The PDK used here is IHP SG13G2 with a modified .lib file: the timing, capacitance and power values were changed, while the .lef, .gds and wire RC files are unchanged. All results below are for the modified .lib, and differ from what the original PDK gives.

<file path="src/rtl/tdm_demux8.sv">
// 8-slot TDM receive demultiplexer: gathers slots 0..7 into a shadow register and
// presents a full frame in parallel. Optional err_cnt output via TDM_DEMUX_ERR_CNT_EN.
module tdm_demux8 #(
  parameter int WIDTH = 1
) (
  input  logic               clk,
  input  logic               rst_n,
  input  logic [WIDTH-1:0]   din,
  input  logic               din_valid,
  input  logic               frame_sync,
  output logic [8*WIDTH-1:0] dout,
  output logic               dout_valid,
  output logic [2:0]         slot,
  output logic               locked,
  output logic               sync_err
`ifdef TDM_DEMUX_ERR_CNT_EN
  ,
  output logic [7:0]         err_cnt
`endif
);

  typedef enum logic {HUNT, LOCKED} state_t;

  state_t             state_reg;
  logic [2:0]         slot_reg;
  logic [8*WIDTH-1:0] dout_reg;
  logic               dout_valid_reg;
  logic               sync_err_reg;
  logic [WIDTH-1:0]   shadow_reg [0:6];
  logic [8*WIDTH-1:0] frame_next;
  logic               err_event;
  logic               store_event;

  // Early sync (mid-frame) and missing sync (at slot 0) both count as misalignment.
  assign err_event   = din_valid && (state_reg == LOCKED) &&
                       (frame_sync ? (slot_reg != 3'd0) : (slot_reg == 3'd0));
  assign store_event = din_valid && !frame_sync && (state_reg == LOCKED) && (slot_reg != 3'd0);

  genvar gi;
  generate
    for (gi = 0; gi < 7; gi++) begin : g_shadow
      logic wr_en;
      if (gi == 0) begin : g_first
        assign wr_en = din_valid && frame_sync;
      end else begin : g_rest
        assign wr_en = store_event && (slot_reg == 3'(gi));
      end

      always_ff @(posedge clk or negedge rst_n) begin
        if (!rst_n) begin
          shadow_reg[gi] <= '0;
        end else if (wr_en) begin
          shadow_reg[gi] <= din;
        end
      end

      assign frame_next[gi*WIDTH +: WIDTH] = shadow_reg[gi];
    end
  endgenerate

  // Slot 7 bypasses the shadow so the frame lands on dout one cycle after it arrives.
  assign frame_next[7*WIDTH +: WIDTH] = din;

  always_ff @(posedge clk or negedge rst_n) begin
    if (!rst_n) begin
      state_reg      <= HUNT;
      slot_reg       <= 3'd0;
      dout_reg       <= '0;
      dout_valid_reg <= 1'b0;
      sync_err_reg   <= 1'b0;
    end else begin
      dout_valid_reg <= 1'b0;
      sync_err_reg   <= err_event;
      if (din_valid) begin
        case (state_reg)
          HUNT: begin
            if (frame_sync) begin
              slot_reg  <= 3'd1;
              state_reg <= LOCKED;
            end
          end
          LOCKED: begin
            if (frame_sync) begin
              slot_reg <= 3'd1;
            end else if (slot_reg == 3'd0) begin
              state_reg <= HUNT;
            end else if (slot_reg == 3'd7) begin
              dout_reg       <= frame_next;
              dout_valid_reg <= 1'b1;
              slot_reg       <= 3'd0;
            end else begin
              slot_reg <= slot_reg + 3'd1;
            end
          end
          default: state_reg <= HUNT;
        endcase
      end
    end
  end

  assign dout       = dout_reg;
  assign dout_valid = dout_valid_reg;
  assign slot       = slot_reg;
  assign locked     = (state_reg == LOCKED);
  assign sync_err   = sync_err_reg;

`ifdef TDM_DEMUX_ERR_CNT_EN
  logic [7:0] err_cnt_reg;

  always_ff @(posedge clk or negedge rst_n) begin
    if (!rst_n) begin
      err_cnt_reg <= 8'd0;
    end else if (err_event && (err_cnt_reg != 8'hFF)) begin
      err_cnt_reg <= err_cnt_reg + 8'd1;
    end
  end

  assign err_cnt = err_cnt_reg;
`endif

endmodule

</file>
<file path="config.mk">
export PLATFORM = ihp-sg13g2
export DESIGN_NAME = tdm_demux8
export DESIGN_NICKNAME = d
export VERILOG_FILES = /design/src/rtl/tdm_demux8.sv
export SDC_FILE = /design/constraint.sdc
export NUM_CORES = 1
export LEC_CHECK = 0
export BUFFER_PORTS_ARGS = -buffer_cell sg13g2_buf_2
export CAP_MARGIN = 25
export CORE_MARGIN = 18
export CORE_UTILIZATION = 31
export CTS_BUF_LIST = sg13g2_buf_8
export DETAILED_ROUTE_END_ITERATION = 12
export LIB_FILES = /design/modified/sg13g2_stdcell_typ_1p20V_25C.lib
export PLACE_DENSITY = 0.6
export SKIP_LAST_GASP = 1
export SYNTH_ARGS = -nofsm -noshare
export SYNTH_HDL_FRONTEND = slang
export SYNTH_SLANG_ARGS = --single-unit
</file>
<file path="constraint.sdc">
create_clock -name clk -period 0.8 [get_ports clk]
set_input_delay 0.16 -clock clk [delete_from_list [all_inputs] [get_ports clk]]
set_output_delay 0.16 -clock clk [all_outputs]
set_load 0.005 [all_outputs]
</file>
<file path="ihp-sg13g2_excerpts/config.mk">
# Excerpt of ihp-sg13g2/config.mk
# A value set with ?= is a default, which the design's own settings replace.
export DONT_USE_CELLS += \
sg13g2_lgcp_1 \
sg13g2_sighold \
sg13g2_slgcp_1 \
sg13g2_dfrbp_2
export CORE_MARGIN ?= 17.5
export PLACE_DENSITY ?= 0.65
export MIN_ROUTING_LAYER    ?= Metal2
export MAX_ROUTING_LAYER    ?= Metal5
</file>
<file path="ihp-sg13g2_excerpts/tech.lef">
# Excerpt of ihp-sg13g2/lef/sg13g2_tech.lef
LAYER Metal1
  TYPE ROUTING ;
  DIRECTION HORIZONTAL ;
  PITCH 0.42 ;
  WIDTH 0.16 ;
END Metal1
LAYER Metal2
  TYPE ROUTING ;
  DIRECTION VERTICAL ;
  PITCH 0.48 ;
  WIDTH 0.20 ;
END Metal2
LAYER Metal3
  TYPE ROUTING ;
  DIRECTION HORIZONTAL ;
  PITCH 0.42 ;
  WIDTH 0.20 ;
END Metal3
LAYER Metal4
  TYPE ROUTING ;
  DIRECTION VERTICAL ;
  PITCH 0.48 ;
  WIDTH 0.20 ;
END Metal4
LAYER Metal5
  TYPE ROUTING ;
  DIRECTION HORIZONTAL ;
  PITCH 0.42 ;
  WIDTH 0.20 ;
END Metal5
# Excerpt of ihp-sg13g2/lef/sg13g2_stdcell.lef
SITE CoreSite
  CLASS CORE ;
  SIZE 0.48 BY 3.78 ;
END CoreSite
</file>
<file path="ihp-sg13g2_excerpts/setRC.tcl">
# Excerpt of ihp-sg13g2/setRC.tcl
# kohm/um and pF/um, for estimates until the routed wires are extracted.
set_layer_rc -layer Metal2 -resistance 2.53519E-03 -capacitance 1.69121E-04
set_layer_rc -layer Metal3 -resistance 1.54329E-03 -capacitance 1.82832E-04
set_layer_rc -layer Metal4 -resistance 6.31424E-04 -capacitance 1.66454E-04
set_layer_rc -layer Metal5 -resistance 6.84051E-04 -capacitance 8.57431E-05
set_wire_rc -signal -resistance 2.07259E-03 -capacitance 1.73072E-04
set_wire_rc -clock -resistance 2.48603E-03 -capacitance 1.44812E-04
</file>
<file path="ihp-sg13g2_excerpts/modified/cells.lib">
/* modified .lib (not the original values) */
/* Excerpt of the modified library that the flow read. It holds, for a selection of cell families,
   the type with the most total area after synthesis of the first run. Some cells of the worst setup
   path after synthesis of the first run are included. Delay tables are given for some arcs of that
   path, cut to the rows and columns near its slews and loads. Where several tables fit an arc's
   edges, the slowest sets its delay; tables that set no delay on this path are left out. Further
   tables are examples, with their first few index points only. Everything else is left out. */
/* /design/modified/sg13g2_stdcell_typ_1p20V_25C.lib (modified) */
library (sg13g2_stdcell_typ_1p20V_25C) {
  delay_model : table_lookup;
  capacitive_load_unit (1,pf);
  leakage_power_unit : "1pW";
  time_unit : "1ns";
  voltage_unit : "1V";
  nom_voltage : 1.2;
  power_lut_template (POWER_7x7ds1) {
    variable_1 : input_transition_time;
    variable_2 : total_output_net_capacitance;
  }
  lu_table_template (TIMING_DELAY_7x7ds1) {
    variable_1 : input_net_transition;
    variable_2 : total_output_net_capacitance;
  }
  power_lut_template (passive_POWER_7x1ds1) {
    variable_1 : input_transition_time;
  }
  cell (sg13g2_a21oi_1) {
    area : 9.072;
    cell_leakage_power : 119.056;
    pin (Y) {
      direction : "output";
      function : "!((A1*A2)+B1)";
      timing () {
        related_pin : "A1";
        timing_sense : negative_unate;
        timing_type : combinational;
        cell_rise (TIMING_DELAY_7x7ds1) {
          index_1 ("0.0186, 0.0966");
          index_2 ("0.001, 0.0234, 0.039");
          values ( \
            "0.0492557, 0.187638, 0.282173", \
            "0.0762802, 0.22172, 0.3167" \
          );
        }
      }
    }
    pin (A1) {
      direction : "input";
      capacitance : 0.00367698;
      rise_capacitance : 0.00364282;
      fall_capacitance : 0.00371114;
    }
    pin (A2) {
      direction : "input";
      capacitance : 0.00372038;
      rise_capacitance : 0.0037769;
      fall_capacitance : 0.00366386;
    }
    pin (B1) {
      direction : "input";
      capacitance : 0.00351151;
      rise_capacitance : 0.00359754;
      fall_capacitance : 0.0034255;
    }
  }
  cell (sg13g2_and2_1) {
    area : 9.072;
    cell_leakage_power : 86.6943;
    pin (X) {
      direction : "output";
      function : "(A*B)";
      timing () {
        related_pin : "A";
        timing_sense : positive_unate;
        timing_type : combinational;
        cell_rise (TIMING_DELAY_7x7ds1) {
          index_1 ("0.0186, 0.0966, 0.174");
          index_2 ("0.001, 0.0234, 0.039");
          values ( \
            "0.0669605, 0.136433, 0.180573", \
            "0.0994721, 0.169927, 0.213991", \
            "0.120807, 0.192097, 0.236388" \
          );
        }
      }
    }
    pin (A) {
      direction : "input";
      capacitance : 0.00251713;
      rise_capacitance : 0.00251893;
      fall_capacitance : 0.00251533;
    }
    pin (B) {
      direction : "input";
      capacitance : 0.00251076;
      rise_capacitance : 0.0025636;
      fall_capacitance : 0.00245791;
    }
  }
  cell (sg13g2_buf_4) {
    area : 14.5152;
    pin (X) {
      direction : "output";
      function : "A";
      timing () {
        related_pin : "A";
        timing_sense : positive_unate;
        timing_type : combinational;
        cell_fall (TIMING_DELAY_7x7ds1) {
          index_1 ("0.0186, 0.0966, 0.174");
          index_2 ("0.001, 0.0936, 0.156");
          values ( \
            "0.0362179, 0.0734547, 0.0939942", \
            "0.0579102, 0.0957319, 0.116362", \
            "0.0722245, 0.111256, 0.131868" \
          );
        }
      }
    }
    pin (A) {
      direction : "input";
      capacitance : 0.00366513;
      rise_capacitance : 0.00382061;
      fall_capacitance : 0.00350966;
    }
  }
  cell (sg13g2_buf_8) {
    area : 23.5872;
    cell_leakage_power : 547.225;
    pin (X) {
      direction : "output";
      function : "A";
    }
    pin (A) {
      direction : "input";
      capacitance : 0.00848012;
      rise_capacitance : 0.00862176;
      fall_capacitance : 0.00833849;
    }
  }
  cell (sg13g2_dfrbpq_1) {
    area : 48.9888;
    cell_leakage_power : 663.671;
    pin (Q) {
      direction : "output";
      function : "IQ";
      timing () {
        related_pin : "CLK";
        timing_sense : non_unate;
        timing_type : rising_edge;
        cell_rise (TIMING_DELAY_7x7ds1) {
          index_1 ("0.0186, 0.0966");
          index_2 ("0.001, 0.0234");
          values ( \
            "0.131302, 0.186107", \
            "0.162862, 0.21815" \
          );
        }
      }
    }
    pin (CLK) {
      direction : "input";
      capacitance : 0.00340671;
      rise_capacitance : 0.0036523;
      fall_capacitance : 0.00312018;
      internal_power () {
        rise_power (passive_POWER_7x1ds1) {
          index_1 ("0.0186, 0.0966, 0.174");
          values ( \
            "0.00762229, 0.00735574, 0.00737396" \
          );
        }
      }
    }
    pin (D) {
      direction : "input";
      capacitance : 0.00174613;
      rise_capacitance : 0.00173372;
      fall_capacitance : 0.00175856;
    }
    pin (RESET_B) {
      direction : "input";
      capacitance : 0.00625659;
      rise_capacitance : 0.00626881;
      fall_capacitance : 0.00624641;
    }
    ff (IQ,IQN) {
      clear : "RESET_B'";
      clocked_on : "CLK";
      next_state : "D";
    }
  }
  cell (sg13g2_inv_1) {
    area : 5.4432;
    cell_leakage_power : 48.5125;
    pin (Y) {
      direction : "output";
      function : "!(A)";
      timing () {
        related_pin : "A";
        timing_sense : negative_unate;
        timing_type : combinational;
        cell_rise (TIMING_DELAY_7x7ds1) {
          index_1 ("0.0186, 0.0966, 0.174");
          index_2 ("0.001, 0.0234");
          values ( \
            "0.0127501, 0.0526361", \
            "0.0246967, 0.078975", \
            "0.0306648, 0.0998386" \
          );
        }
      }
    }
    pin (A) {
      direction : "input";
      capacitance : 0.00295347;
      rise_capacitance : 0.00300678;
      fall_capacitance : 0.00290018;
    }
  }
  cell (sg13g2_mux2_1) {
    area : 18.144;
    cell_leakage_power : 179.827;
    pin (X) {
      direction : "output";
      function : "(!S*A0)+(S*A1)";
      timing () {
        related_pin : "S";
        timing_sense : negative_unate;
        timing_type : combinational;
        when : "(A0 * !A1)";
        cell_fall (TIMING_DELAY_7x7ds1) {
          index_1 ("0.0186, 0.0966");
          index_2 ("0.001, 0.0234");
          values ( \
            "0.110886, 0.163747", \
            "0.137594, 0.190398" \
          );
        }
      }
      internal_power () {
        related_pin : "S";
        rise_power (POWER_7x7ds1) {
          index_1 ("0.0186, 0.0966");
          index_2 ("0.001, 0.0234");
          values ( \
            "0.008986, 0.0093628", \
            "0.00889558, 0.00925326" \
          );
        }
      }
    }
    pin (A0) {
      direction : "input";
      capacitance : 0.00239127;
      rise_capacitance : 0.00242779;
      fall_capacitance : 0.00235475;
    }
    pin (A1) {
      direction : "input";
      capacitance : 0.00248076;
      rise_capacitance : 0.00251713;
      fall_capacitance : 0.0024444;
    }
    pin (S) {
      direction : "input";
      capacitance : 0.00434327;
      rise_capacitance : 0.00438307;
      fall_capacitance : 0.00430347;
    }
  }
  cell (sg13g2_nand2_1) {
    area : 7.2576;
    cell_leakage_power : 65.8089;
    pin (Y) {
      direction : "output";
      function : "!(A*B)";
    }
    pin (A) {
      direction : "input";
      capacitance : 0.00282821;
      rise_capacitance : 0.00286909;
      fall_capacitance : 0.00278734;
    }
    pin (B) {
      direction : "input";
      capacitance : 0.00291856;
      rise_capacitance : 0.00303411;
      fall_capacitance : 0.002803;
    }
  }
  cell (sg13g2_nand3b_1) {
    area : 12.7008;
    pin (Y) {
      direction : "output";
      function : "!(!A_N*B*C)";
      timing () {
        related_pin : "C";
        timing_sense : negative_unate;
        timing_type : combinational;
        cell_fall (TIMING_DELAY_7x7ds1) {
          index_1 ("0.0186, 0.0966");
          index_2 ("0.001, 0.0234, 0.039");
          values ( \
            "0.0487901, 0.159012, 0.234516", \
            "0.0690296, 0.18383, 0.259739" \
          );
        }
      }
    }
    pin (A_N) {
      direction : "input";
      capacitance : 0.00217811;
      rise_capacitance : 0.00220747;
      fall_capacitance : 0.00214874;
    }
    pin (B) {
      direction : "input";
      capacitance : 0.00291363;
      rise_capacitance : 0.00301721;
      fall_capacitance : 0.00281003;
    }
    pin (C) {
      direction : "input";
      capacitance : 0.00293004;
      rise_capacitance : 0.00304893;
      fall_capacitance : 0.00281116;
    }
  }
  cell (sg13g2_nor3_1) {
    area : 9.072;
    cell_leakage_power : 80.8215;
    pin (Y) {
      direction : "output";
      function : "!(A+B+C)";
      internal_power () {
        related_pin : "C";
        rise_power (POWER_7x7ds1) {
          index_1 ("0.0186, 0.0966, 0.174");
          index_2 ("0.001, 0.0234, 0.039");
          values ( \
            "0.00253716, 0.00281625, 0.00281075", \
            "0.00242186, 0.00263301, 0.00264589", \
            "0.00252245, 0.00258538, 0.00259876" \
          );
        }
      }
    }
    pin (A) {
      direction : "input";
      capacitance : 0.00240878;
      rise_capacitance : 0.0023761;
      fall_capacitance : 0.00244146;
    }
    pin (B) {
      direction : "input";
      capacitance : 0.00241781;
      rise_capacitance : 0.00241012;
      fall_capacitance : 0.0024255;
    }
    pin (C) {
      direction : "input";
      capacitance : 0.00231901;
      rise_capacitance : 0.00238094;
      fall_capacitance : 0.00225707;
    }
  }
  cell (sg13g2_nor3_2) {
    area : 16.3296;
    pin (Y) {
      direction : "output";
      function : "!(A+B+C)";
      timing () {
        related_pin : "B";
        timing_sense : negative_unate;
        timing_type : combinational;
        cell_rise (TIMING_DELAY_7x7ds1) {
          index_1 ("0.0186, 0.0966");
          index_2 ("0.001, 0.0468");
          values ( \
            "0.0465822, 0.193964", \
            "0.0642554, 0.214911" \
          );
        }
      }
    }
    pin (A) {
      direction : "input";
      capacitance : 0.00460775;
      rise_capacitance : 0.00455513;
      fall_capacitance : 0.00466038;
    }
    pin (B) {
      direction : "input";
      capacitance : 0.00460144;
      rise_capacitance : 0.00460012;
      fall_capacitance : 0.00460275;
    }
    pin (C) {
      direction : "input";
      capacitance : 0.00445748;
      rise_capacitance : 0.00459452;
      fall_capacitance : 0.00432043;
    }
  }
  cell (sg13g2_o21ai_1) {
    area : 9.072;
    cell_leakage_power : 115.242;
    pin (Y) {
      direction : "output";
      function : "!((A1+A2)*B1)";
      timing () {
        related_pin : "A1";
        timing_sense : negative_unate;
        timing_type : combinational;
        cell_rise (TIMING_DELAY_7x7ds1) {
          index_1 ("0.0186, 0.0966");
          index_2 ("0.001, 0.0234");
          values ( \
            "0.0594889, 0.199028", \
            "0.08486, 0.227868" \
          );
        }
      }
    }
    pin (A1) {
      direction : "input";
      capacitance : 0.00276467;
      rise_capacitance : 0.00284063;
      fall_capacitance : 0.00268871;
    }
    pin (A2) {
      direction : "input";
      capacitance : 0.00273929;
      rise_capacitance : 0.00289258;
      fall_capacitance : 0.002586;
    }
    pin (B1) {
      direction : "input";
      capacitance : 0.0026319;
      rise_capacitance : 0.00270569;
      fall_capacitance : 0.0025581;
    }
  }
  cell (sg13g2_or2_1) {
    area : 9.072;
    cell_leakage_power : 126.385;
    pin (X) {
      direction : "output";
      function : "(A+B)";
      timing () {
        related_pin : "A";
        timing_sense : positive_unate;
        timing_type : combinational;
        cell_rise (TIMING_DELAY_7x7ds1) {
          index_1 ("0.0186, 0.0966, 0.174");
          index_2 ("0.001, 0.0234, 0.039");
          values ( \
            "0.0518574, 0.112554, 0.152512", \
            "0.086048, 0.147226, 0.187233", \
            "0.108097, 0.170075, 0.210044" \
          );
        }
      }
    }
    pin (A) {
      direction : "input";
      capacitance : 0.00249344;
      rise_capacitance : 0.00248389;
      fall_capacitance : 0.00250297;
    }
    pin (B) {
      direction : "input";
      capacitance : 0.00232009;
      rise_capacitance : 0.00237245;
      fall_capacitance : 0.00226772;
    }
  }
  cell (sg13g2_xnor2_1) {
    area : 14.5152;
    cell_leakage_power : 196.715;
    pin (Y) {
      direction : "output";
      function : "!(A^B)";
      timing () {
        related_pin : "A";
        timing_sense : non_unate;
        timing_type : combinational;
        cell_rise (TIMING_DELAY_7x7ds1) {
          index_1 ("0.0186, 0.0966");
          index_2 ("0.001, 0.0234, 0.039");
          values ( \
            "0.0565719, 0.193872, 0.287401", \
            "0.0852153, 0.227326, 0.321234" \
          );
        }
      }
    }
    pin (A) {
      direction : "input";
      capacitance : 0.0053407;
      rise_capacitance : 0.00537223;
      fall_capacitance : 0.00530917;
    }
    pin (B) {
      direction : "input";
      capacitance : 0.00483389;
      rise_capacitance : 0.00485413;
      fall_capacitance : 0.00481366;
    }
  }
}
</file>
Results with the modified .lib:
Use of the excerpt's cells after synthesis of the first run
{"cell": "dfrbpq_1", "n": 21, "area_um2": 1028.8}
{"cell": "mux2_1", "n": 15, "area_um2": 272.2}
{"cell": "nor3_1", "n": 6, "area_um2": 54.4}
{"cell": "o21ai_1", "n": 4, "area_um2": 36.3}
{"cell": "nand2_1", "n": 4, "area_um2": 29.0}
{"cell": "buf_8", "n": 1, "area_um2": 23.6}
{"cell": "a21oi_1", "n": 2, "area_um2": 18.1}
{"cell": "inv_1", "n": 3, "area_um2": 16.3}
{"cell": "nor3_2", "n": 1, "area_um2": 16.3}
{"cell": "buf_4", "n": 1, "area_um2": 14.5}
{"cell": "xnor2_1", "n": 1, "area_um2": 14.5}
{"cell": "nand3b_1", "n": 1, "area_um2": 12.7}
{"cell": "and2_1", "n": 1, "area_um2": 9.1}
{"cell": "or2_1", "n": 1, "area_um2": 9.1}
{"cell": "types not in the excerpt (6)", "n": 8, "area_um2": 74.4}
{"cell": "total", "n": 70, "area_um2": 1629.3}

Cell delays on the worst setup path before layout of the first run
Ideal clock, no wire load.
{"block": "synth_path_start", "kind": "flip-flop to flip-flop", "launch_clk_at_ns": 0.0000}
{"cell": "dfrbpq_1", "arc": "CLK to Q", "edge_in_out": "rise to rise", "in_slew_ns": 0.0000, "fanout": 7, "load_cap_pF": 0.0226, "arc_delay_ns": 0.1766, "out_arrival_ns": 0.1766}
{"cell": "nand3b_1", "arc": "C to Y", "edge_in_out": "rise to fall", "in_slew_ns": 0.0841, "fanout": 1, "load_cap_pF": 0.0035, "arc_delay_ns": 0.0786, "out_arrival_ns": 0.2551}
{"cell": "buf_4", "arc": "A to X", "edge_in_out": "fall to fall", "in_slew_ns": 0.0490, "fanout": 8, "load_cap_pF": 0.0216, "arc_delay_ns": 0.0530, "out_arrival_ns": 0.3081}
{"cell": "nor3_2", "arc": "B to Y", "edge_in_out": "fall to rise", "in_slew_ns": 0.0187, "fanout": 1, "load_cap_pF": 0.0086, "arc_delay_ns": 0.0711, "out_arrival_ns": 0.3793}
{"cell": "buf_8", "arc": "A to X", "edge_in_out": "rise to rise", "in_slew_ns": 0.0679, "fanout": 9, "load_cap_pF": 0.0368, "arc_delay_ns": 0.0545, "out_arrival_ns": 0.4338}
{"cell": "mux2_1", "arc": "S to X", "edge_in_out": "rise to fall", "in_slew_ns": 0.0196, "fanout": 1, "load_cap_pF": 0.0018, "arc_delay_ns": 0.1130, "out_arrival_ns": 0.5468}
{"block": "synth_path_end", "t_arrival_ns": 0.5468, "required_time_ns": 0.6995, "slack_ns": 0.1527}

Results with the modified .lib:
==> results of run 1 <==
-- worst reg2reg max path: cells and delay by family, from the launching register on --
| kind | cells | stage delay, ns |
|---|---|---|
| flip-flops | 1 | 0.15 |
| multiplexers | 1 | 0.15 |
| buffers and inverters | 1 | 0.10 |
| AND/OR/NAND/NOR | 2 | 0.17 |
-- cell families after synthesis --
logic type | count (synthesis) | synth area share
flops | 21 | 0.6314
mux | 15 | 0.1670
xor+xnor | 1 | 0.008909
compound gates | 6 | 0.03341
buf+inv | 5 | 0.03341
simple gates | 22 | 0.1258
-- area by class of cell --
class                   instances  area [sq um]  area share
multi-input cells              44         546.1      0.2790
inverters                       3         16.33    0.008341
clock inverters                 3         16.33    0.008341
repair buffers                 27         232.2      0.1186
clock buffers                   5         117.9     0.06024
flip-flops and latches         21          1029      0.5255
-- path summary, 6_finish.rpt --
kind / startpoint / end / slack [ns] / cells past startpoint
min in group asynchronous: rst_n / dout[4] / 0.26 / 1
max in group asynchronous: rst_n / dout[3] / 0.42 / 2
min: din_valid / sync_err / 0.23 / 3
min reg2reg: frame_next[0] / dout[0] / 0.25 / 1
max: locked / dout[6] / 0.13 / 4
max reg2reg: locked / dout[6] / 0.13 / 4
-- synth_stat cells, drive strengths merged --
master   n  area (sq um)
mux2    15         272.2
or2      1         9.072
nor2     1         7.258
inv      3         16.33
nand3    1         9.072
nor4     1         10.89
and2     1         9.072
buf      2         38.10
nand2    4         29.03
a21oi    2         18.14
nand2b   3         27.22
xnor2    1         14.52
nor3     7         70.76
dfrbpq  21          1029
nand4    1         10.89
nor2b    1         9.072
nand3b   1         12.70
o21ai    4         36.29
-- cell usage in the layout, fill, tap and decap left out --
cell / n
sg13g2_dfrbpq_1: 21
sg13g2_buf_2: 20
sg13g2_mux2_1: 15
sg13g2_buf_1: 7
sg13g2_nor3_1: 6
sg13g2_inv_1: 6
sg13g2_buf_8: 5
sg13g2_nand2_1: 4
sg13g2_o21ai_1: 4
sg13g2_nand2b_1: 3
sg13g2_a21oi_1: 2
sg13g2_xnor2_1: 1
sg13g2_nor2_1: 1
sg13g2_nand3b_1: 1
sg13g2_nor3_2: 1
sg13g2_nor2b_1: 1
sg13g2_or2_1: 1
sg13g2_and2_1: 1
sg13g2_nand4_1: 1
sg13g2_nand3_1: 1
sg13g2_nor4_1: 1
-- stage by stage --
stage	power, mW	setup slack, ns	cells
after detailed placement	1.607	0.05073	95
after floorplan	1.437	0.1527	70
final	2.314	0.1338	103
after global routing	2.448	0.07815	103
after global placement	1.594	0.06617	95
after CTS	2.343	0.1186	103
-- per-layer routing --
metal   share of wire  global-route usage  up-vias  wire length, um
Metal1              -                   -      325                -
Metal2           0.53             0.08172      251             1345
Metal3           0.47             0.05635        4             1183
Metal4         0.0024                   0        0                6
Metal5              0                   0        -                0
-- power groups by stage --
| stage | Clock [mW] | Combinational (mW) | Sequential [mW] |
|---|---|---|---|
| after floorplan | 0 | 0.183 | 1.25 |
| after global placement | 0 | 0.352 | 1.24 |
| after detailed placement | 0 | 0.366 | 1.24 |
| after CTS | 0.740 | 0.364 | 1.24 |
| after global routing | 0.782 | 0.408 | 1.26 |
| final | 0.721 | 0.359 | 1.23 |
==> flow_summary.json, run 1 <==
{
  "status": "finished, final reports clean",
  "final_cell_area_sq_um": 1958,
  "timing.setup.critical_path_class": "flip-flop to flip-flop",
  "totalWireLength_mm": 2.535,
  "maxClockFrequency_mhz": 1501,
  "top_level_ports": 19,
  "largest_reg_flops": 8,
  "synth-seq-cells": 21,
  "grt_first_pass_wirelength_mm": 4.341,
  "period_utilisation_layout": 0.8327,
  "worst_hold_slack_ns": 0.2277,
  "critPathBufInv": 1,
  "setup_violations": 0,
  "critical_path.max_stage_delay_ns": 0.15,
  "hold_viol": 0,
  "totalNegativeSetupSlack_ns": 0,
  "cellLeakagePower_nw": 184.7,
  "crit_family": "simple AND/OR/NAND/NOR gates",
  "antenna_found_initial": 0,
  "starting_density_of_the_core": 0.3326,
  "share_of_power_burned_in_the_clock_network": 0.312,
  "rsz0062_at_grt": "false",
  "post_synthesis_net_count": 75,
  "drc": 0,
  "p_sw_uw": 522.5,
  "endpoint_kind": "flip-flop",
  "drive_gt1_frac": 0.2524,
  "tightestPinTransition_ns": 0.1136,
  "vias_after_detailed_routing": 580,
  "flow.area_growth_from_synthesis_pct": 20.16,
  "globalplace.congestion": 0.5093,
  "grt_util_all_layers": 0.03372,
  "dr.first_iter.drc_count": 67,
  "drtAntennaViolNets": 0,
  "arrival_time_at_the_worst_endpoint_ns": 0.64,
  "comb_power_share": 0.155,
  "hp-class": "input port to flip-flop",
  "drt-pass1-iter-count": 4,
  "share_of_the_core_filled_with_cells_in_the_final_layout": 0.3996,
  "synth.yosys.warnings": 1,
  "portBuffers": 18,
  "dieWidth_um": 108.5,
  "synth_area_per_cell_sq_um": 23.28,
  "drt-vias-per-instance": 5.631,
  "cts.sinks": 21,
  "path_max_fanout": 6,
  "grt_pass1_vias": 674,
  "cp_slowest_cell": "sg13g2_dfrbpq_1",
  "slew_headroom": 0.9547,
  "synthCells": 70,
  "cts_buffers": 5,
  "grt-ovfl-total": 0,
  "num-nets-final": 107,
  "synthesis.area_sq_um": 1629,
  "int_power_mw": 1.791,
  "cts.reportedPaths.clkPinSlew_ns": 0.02,
  "insertedDiodeCount": 0,
  "critPathRequiredTime_ns": 0.78,
  "detailedPlacementHpwl_mm": 1.973,
  "fanout_violations": 0,
  "place_area_sq_um": 1823,
  "tapcell.inserted": 0,
  "cts_root_buffer": "sg13g2_buf_8",
  "total_die_area_sq_um": 11770,
  "max_cap_violations": 0,
  "power_density_nw_per_um2": 1182,
  "coreArea_sq_um": 4899,
  "die_height_um": 108.5,
  "post_cts_resized": 0,
  "ir_worst_vdd_v": 0.003261,
  "num-fill-cells": 307,
  "power.switching_fraction": 0.2258,
  "wl_per_cell_um": 24.61,
  "tritoncts": "done",
  "drv_slew": 0,
  "critical_path_source_type": "flip-flop",
  "clock_tree.buffer_depth": 2,
  "std_cell_rows": 18,
  "postCtsSetupRepairBufs": 0,
  "synth_cell_types": 20,
  "clock_latency_ns": 0.08,
  "cts_hold_repair.buffers": 0,
  "seq_power_share": 0.533,
  "cts-htree-levels": 2,
  "clock_skew_ns": 0.001189,
  "finalCriticalPeriod_ns": 0.6662,
  "grt_max_degree": 9,
  "synth_sequential_area_ratio": 0.6314,
  "crit_chain": "nand3b_1 -> nor3_2 -> buf_1 -> mux2_1"
}
(Power assumes the default switching activity.)
==> inputs of run 2 (changes only) <==
--- a/config.mk
+++ b/config.mk
@@ -12,7 +12,7 @@
 export CTS_BUF_LIST = sg13g2_buf_8
 export DETAILED_ROUTE_END_ITERATION = 12
 export LIB_FILES = /design/modified/sg13g2_stdcell_typ_1p20V_25C.lib
-export PLACE_DENSITY = 0.6
+export PLACE_DENSITY = 0.59
 export SKIP_LAST_GASP = 1
 export SYNTH_ARGS = -nofsm -noshare
 export SYNTH_HDL_FRONTEND = slang
Results with the modified .lib:
==> run 2 against run 1 <==
Final area increased by 0.65%. Clock skew is essentially flat. Cell count unchanged. Critical endpoint is now frame_next[3]. First-iteration DRC count is 43% lower. Sequential cell count did not move. Combinational power rose by 3%. Via count up 2.9%. Clock power increased by 2%. Highest routed layer is now Metal3. Sequential power about the same. Total power up 1.1%. Count of clock-buffer cells in the layout did not move. Global-route usage is essentially flat.
==> flow_summary.json, run 2 (same netlist as run 1, synthesis figures left out) <==
{
  "status": "finished, final reports clean",
  "routedLengthmetal2_mm": 1.332,
  "cts.sinks": 21,
  "wl_per_cell_um": 24.65,
  "tightestPinTransition_ns": 0.1337,
  "num-fill-cells": 306,
  "grt_first_pass_wirelength_mm": 4.284,
  "detailedPlacementHpwl_mm": 1.903,
  "grt-ovfl-total": 0,
  "tapcell.inserted": 0,
  "share_of_the_core_filled_with_cells_in_the_final_layout": 0.4022,
  "report.power.total_mw": 2.340,
  "finalNonFillerCells": 103,
  "ir_worst_vdd_v": 0.002988,
  "cellLeakagePower_nw": 184.8,
  "critical_path_source_type": "flip-flop",
  "max_cap_violations": 0,
  "maxClockFrequency_mhz": 1515,
  "numPlacedInstances": 95,
  "cts.reportedPaths.clkPinSlew_ns": 0.02,
  "worst_hold_slack_ns": 0.2188,
  "drtAntennaViolNets": 0,
  "die_height_um": 108.5,
  "num-nets-final": 107,
  "dieWidth_um": 108.5,
  "totalWireLength_mm": 2.539,
  "drive_gt1_frac": 0.2427,
  "grt_pass1_vias": 668,
  "totalNegativeSetupSlack_ns": 0,
  "drt-vias-per-instance": 5.796,
  "cts_buffers": 5,
  "endpoint_kind": "flip-flop",
  "grt_max_degree": 9,
  "clock_latency_ns": 0.08,
  "portBuffers": 18,
  "period_utilisation_layout": 0.8252,
  "insertedDiodeCount": 0,
  "clock_tree.buffer_depth": 2,
  "top_level_ports": 19,
  "post_cts_resized": 0,
  "total_die_area_sq_um": 11770,
  "std_cell_rows": 18,
  "globalplace.congestion": 0.4896,
  "slew_headroom": 0.9467,
  "total_metal4_wirelength_after_detailed_routing_um": 0,
  "fanout_violations": 0,
  "arrival_time_at_the_worst_endpoint_ns": 0.64,
  "drv_slew": 0,
  "power_density_nw_per_um2": 1188,
  "antenna_found_initial": 0,
  "largest_reg_flops": 8,
  "critPathRequiredTime_ns": 0.78,
  "hp-class": "input port to asynchronous set/reset pin",
  "cts_root_buffer": "sg13g2_buf_8",
  "dr.first_iter.drc_count": 38,
  "cts-htree-levels": 2,
  "postCtsSetupRepairBufs": 0,
  "drt-pass1-iter-count": 4,
  "rsz0062_at_grt": "false",
  "drc": 0,
  "grt_util_all_layers": 0.03329,
  "flow.area_growth_from_synthesis_pct": 20.94,
  "tritoncts": "done",
  "metal3_wl_post_dr_mm": 1.207,
  "setup_violations": 0,
  "clock_skew_ns": 0.0007973,
  "coreArea_sq_um": 4899,
  "timing.setup.critical_path_class": "flip-flop to flip-flop",
  "leading_cell_type_in_the_layout_fill_and_taps_excluded": "sg13g2_dfrbpq_1",
  "path_max_fanout": 7,
  "vias_after_detailed_routing": 597,
  "final_cell_mix": "sg13g2_dfrbpq_1, sg13g2_buf_2, sg13g2_mux2_1",
  "starting_density_of_the_core": 0.3326,
  "hold_viol": 0,
  "finalCriticalPeriod_ns": 0.6602,
  "cts_hold_repair.buffers": 0
}
run 2: changes by cell type in the layout (fill, tap and decap cells not counted):
cell          before  now
sg13g2_buf_2      20   18
sg13g2_buf_8       5    6
sg13g2_buf_1       7    8
run 2: per-layer routing:
layer	global-route usage	share of wire
Metal5	0	0
Metal4	0	0
Metal3	0.05426	0.48
Metal2	0.08253	0.52
run 2: final cells by class:
type	instances	area (sq um)	share of cell area
inverters	3	16.33	0.008287
clock inverters	3	16.33	0.008287
multi-input cells	44	546.1	0.2772
flip-flops and latches	21	1029	0.5221
clock buffers	5	117.9	0.05985
repair buffers	27	244.9	0.1243
run 2: final timing paths:
path	startpoint	endpoint	slack, ns	depth (start not counted)
max in group asynchronous	rst_n	slot[0]	0.42	2
max	locked	frame_next[3]	0.14	4
min in group clk	din_valid	sync_err	0.22	3
min	rst_n	dout[6]	0.22	1
max reg2reg	locked	frame_next[3]	0.14	4
min reg2reg	dout[5]	dout[5]	0.25	1
run 2: report_power, final:
group	switching, mW	total [mW]	internal, mW
Clock	0.298	0.737	0.439
Sequential	0.0651	1.23	1.17
Combinational	0.186	0.368	0.182
run 2: critical path, cell delays in order (launching register included):
cell	delay (ns)
sg13g2_dfrbpq_1	0.15
sg13g2_nand3b_1	0.09
sg13g2_buf_1	0.08
sg13g2_nor3_1	0.11
sg13g2_mux2_1	0.14
run 2: metrics by stage:
stage | instance area (sq um) | setup WS (ns)
after floorplan | 1629 | 0.1527
after global placement | 1836 | 0.05649
after detailed placement | 1836 | 0.05959
after CTS | 1970 | 0.1275
after global routing | 1970 | 0.07993
final | 1970 | 0.1398
==> inputs of run 3 (changes only) <==
--- a/config.mk
+++ b/config.mk
@@ -5,6 +5,7 @@
 export SDC_FILE = /design/constraint.sdc
 export NUM_CORES = 1
 export LEC_CHECK = 0
+export ABC_AREA = 1
 export BUFFER_PORTS_ARGS = -buffer_cell sg13g2_buf_2
 export CAP_MARGIN = 25
 export CORE_MARGIN = 18
@@ -12,7 +13,7 @@
 export CTS_BUF_LIST = sg13g2_buf_8
 export DETAILED_ROUTE_END_ITERATION = 12
 export LIB_FILES = /design/modified/sg13g2_stdcell_typ_1p20V_25C.lib
-export PLACE_DENSITY = 0.59
+export PLACE_DENSITY = 0.58
 export SKIP_LAST_GASP = 1
 export SYNTH_ARGS = -nofsm -noshare
 export SYNTH_HDL_FRONTEND = slang
Results with the modified .lib:
==> run 3 against run 2 <==
Hold slack worse by 0.014 ns. First-iteration DRC count is 7.9% lower. Largest cell class unchanged. Global-route usage is 0.36 points higher. Non-clock buffer count is 1 higher. Critical path type unchanged. Fmax is 1.1% lower. Register-to-register slack hardly changed. Clock power hardly changed. Cell count is 39% higher. Sequential share of layout area is 4.3 points lower. Highest routed layer is now Metal4.
==> flow_summary.json, run 3 <==
{
  "critical_path.max_stage_delay_ns": 0.20,
  "synthCells": 112,
  "postCtsSetupRepairBufs": 0,
  "numPlacedInstances": 135,
  "grt_use_metal4": 0,
  "grt_max_degree": 9,
  "grt-ovfl-total": 0,
  "timing.setup.critical_path_class": "flip-flop to flip-flop",
  "global_route.usage.metal2": 0.09042,
  "clock_latency_ns": 0.08,
  "wl_per_cell_um": 21.37,
  "gr_layer_usage_metal3": 0.06068,
  "clock_skew_ns": 0.0005652,
  "total_metal4_wirelength_after_detailed_routing_um": 12,
  "arrival_time_at_the_worst_endpoint_ns": 0.65,
  "grt_util_all_layers": 0.03689,
  "synth-seq-cells": 21,
  "dr.first_iter.drc_count": 35,
  "worst_hold_slack_ns": 0.2046,
  "power_density_nw_per_um2": 1332,
  "synth_top_cell_area_share": 0.5670,
  "top_level_ports": 19,
  "maxClockFrequency_mhz": 1498,
  "cts.sinks": 21,
  "critical_path.reg2reg.startpoint": "slot[0]",
  "antenna_found_initial": 0,
  "clock_tree.buffer_depth": 2,
  "globalplace.congestion": 0.4910,
  "cts-htree-levels": 2,
  "dieWidth_um": 112.5,
  "tightestPinTransition_ns": 0.1390,
  "finalNonFillerCells": 143,
  "flow.area_growth_from_synthesis_pct": 18.40,
  "post_synthesis_net_count": 117,
  "cts_buffers": 5,
  "post_cts_resized": 0,
  "routedLengthmetal2_mm": 1.649,
  "total_die_area_sq_um": 12660,
  "drt-vias-per-instance": 5.434,
  "ir_worst_vdd_v": 0.005969,
  "final_cell_mix": "sg13g2_nor2_1, sg13g2_dfrbpq_1, sg13g2_buf_2",
  "num-nets-final": 147,
  "largest_reg_flops": 8,
  "tritoncts": "done",
  "hp-class": "input port to flip-flop",
  "synth_area_leader_cell": "sg13g2_dfrbpq_1",
  "insertedDiodeCount": 0,
  "coreArea_sq_um": 5734,
  "fanout_violations": 0,
  "setup_violations": 0,
  "die_height_um": 112.5,
  "post-synth-top-count-cell": "sg13g2_nor2_1",
  "cts_hold_repair.buffers": 0,
  "synth.cells.most_frequent": "sg13g2_nor2_1, sg13g2_dfrbpq_1, sg13g2_nor4_1",
  "crit_start": "slot[0]",
  "hold_depth": 2,
  "grt_pass1_vias": 836,
  "cellLeakagePower_nw": 220.8,
  "finalCriticalPeriod_ns": 0.6677,
  "detailedPlacementHpwl_mm": 2.391,
  "totalNegativeSetupSlack_ns": 0,
  "num-fill-cells": 380,
  "endpoint_kind": "flip-flop",
  "synth_area_per_cell_sq_um": 16.20,
  "critical_path_source_type": "flip-flop",
  "cp_slowest_cell": "sg13g2_dfrbpq_1",
  "crit_chain": "nand2_1 -> buf_1 -> nor4_1 -> nor2_2",
  "synth_cell_types": 15,
  "yosys-top-cells-area": "sg13g2_dfrbpq_1, sg13g2_nor2_1, sg13g2_nor4_1",
  "synth_flop_cell": "sg13g2_dfrbpq_1",
  "drive_gt1_frac": 0.2378,
  "cts.reportedPaths.clkPinSlew_ns": 0.02,
  "max_cap_violations": 0,
  "portBuffers": 18,
  "global_route.peak_usage_layer": "Metal2",
  "synth_sequential_area_ratio": 0.5670,
  "vias_after_detailed_routing": 777,
  "critPathRequiredTime_ns": 0.78,
  "rsz0062_at_grt": "false",
  "leading_cell_type_in_the_layout_fill_and_taps_excluded": "sg13g2_nor2_1",
  "metal3_wl_post_dr_mm": 1.394,
  "cts_root_buffer": "sg13g2_buf_8",
  "share_of_the_core_filled_with_cells_in_the_final_layout": 0.3747,
  "status": "finished, final reports clean",
  "path_max_fanout": 7,
  "drv_slew": 0,
  "tapcell.inserted": 0,
  "report.power.total_mw": 2.862,
  "drc": 0,
  "synth.yosys.warnings": 1,
  "starting_density_of_the_core": 0.3165,
  "drt-pass1-iter-count": 4,
  "r2r.worst_path.cells": 4,
  "drtAntennaViolNets": 0,
  "hold_path_startpoint": "din_valid",
  "totalWireLength_mm": 3.056,
  "period_utilisation_layout": 0.8346,
  "synthesis.area_sq_um": 1814,
  "std_cell_rows": 20,
  "hold_viol": 0,
  "slew_headroom": 0.9446,
  "grt_first_pass_wirelength_mm": 5.025
}
## run 3: cell count changes in the layout (fill, tap and decap cells not counted), moves of 2 or more
| cell | delta |
|---|---|
| sg13g2_nor2_1 | +32 |
| sg13g2_a21oi_1 | -2 |
| sg13g2_inv_1 | +2 |
| sg13g2_nor2_2 | +8 |
| sg13g2_o21ai_1 | -3 |
| sg13g2_nor4_1 | +13 |
| sg13g2_nor3_1 | +6 |
| sg13g2_mux2_1 | -14 |
| sg13g2_nor2b_1 | +3 |
| sg13g2_nand2b_1 | -3 |
## run 3: where the power goes
part	switching, mW	internal [mW]	total, mW
Combinational	0.341	0.277	0.618
Sequential	0.150	1.36	1.51
Clock	0.295	0.439	0.734
Total	0.786	2.08	2.86
## run 3: per-stage QoR
| stage | area, sq um | setup slack (ns) |
|---|---|---|
| 6_report | 2148 | 0.1323 |
| 5_1_grt | 2148 | 0.05688 |
| 4_1_cts | 2148 | 0.1226 |
| 3_5_place_dp | 2014 | 0.1304 |
| 3_3_place_gp | 2014 | 0.1307 |
| 2_1_floorplan | 1814 | 0.2262 |
## run 3: path summary, 6_finish.rpt
| check | end | slack [ns] |
|---|---|---|
| setup reg to reg | dout[4] | 0.13 |
| hold reg to reg | frame_next[5] | 0.23 |
| max in group asynchronous | slot[0] | 0.38 |
| min in group asynchronous | locked | 0.25 |
| hold / removal | locked | 0.20 |
| setup / recovery | dout[4] | 0.13 |
## run 3: final cells by class
| cell class | instances | area (sq um) | area share |
|---|---|---|---|
| Timing Repair Buffer | 28 | 237.7 | 0.1106 |
| Clock buffer | 5 | 117.9 | 0.05490 |
| Multi-Input combinational cell | 80 | 713.1 | 0.3319 |
| Inverter | 6 | 34.47 | 0.01605 |
| Sequential cell | 21 | 1029 | 0.4789 |
| Clock inverter | 3 | 16.33 | 0.007601 |
## run 3: per-layer routing
layer | vias to the layer above | share of wire
Metal1 | 452 | -
Metal2 | 323 | 0.54
Metal3 | 2 | 0.46
Metal4 | 0 | 0.0039
Metal5 | - | 0
## run 3: cell families (layout without fill, tap and decap cells)
logic type | count (synthesis) | after routing | share of synthesized area
buf+inv | 11 | 42 | 0.04000
simple gates | 78 | 78 | 0.3780
compound gates | 1 | 1 | 0.005000
flops | 21 | 21 | 0.5670
mux | 1 | 1 | 0.01000
## run 3: worst max-delay path, delay by kind of cell, from the launching register on
kind,cells,cell delay (ns)
buf+inv,1,0.08
flops,1,0.20
simple gates,3,0.28
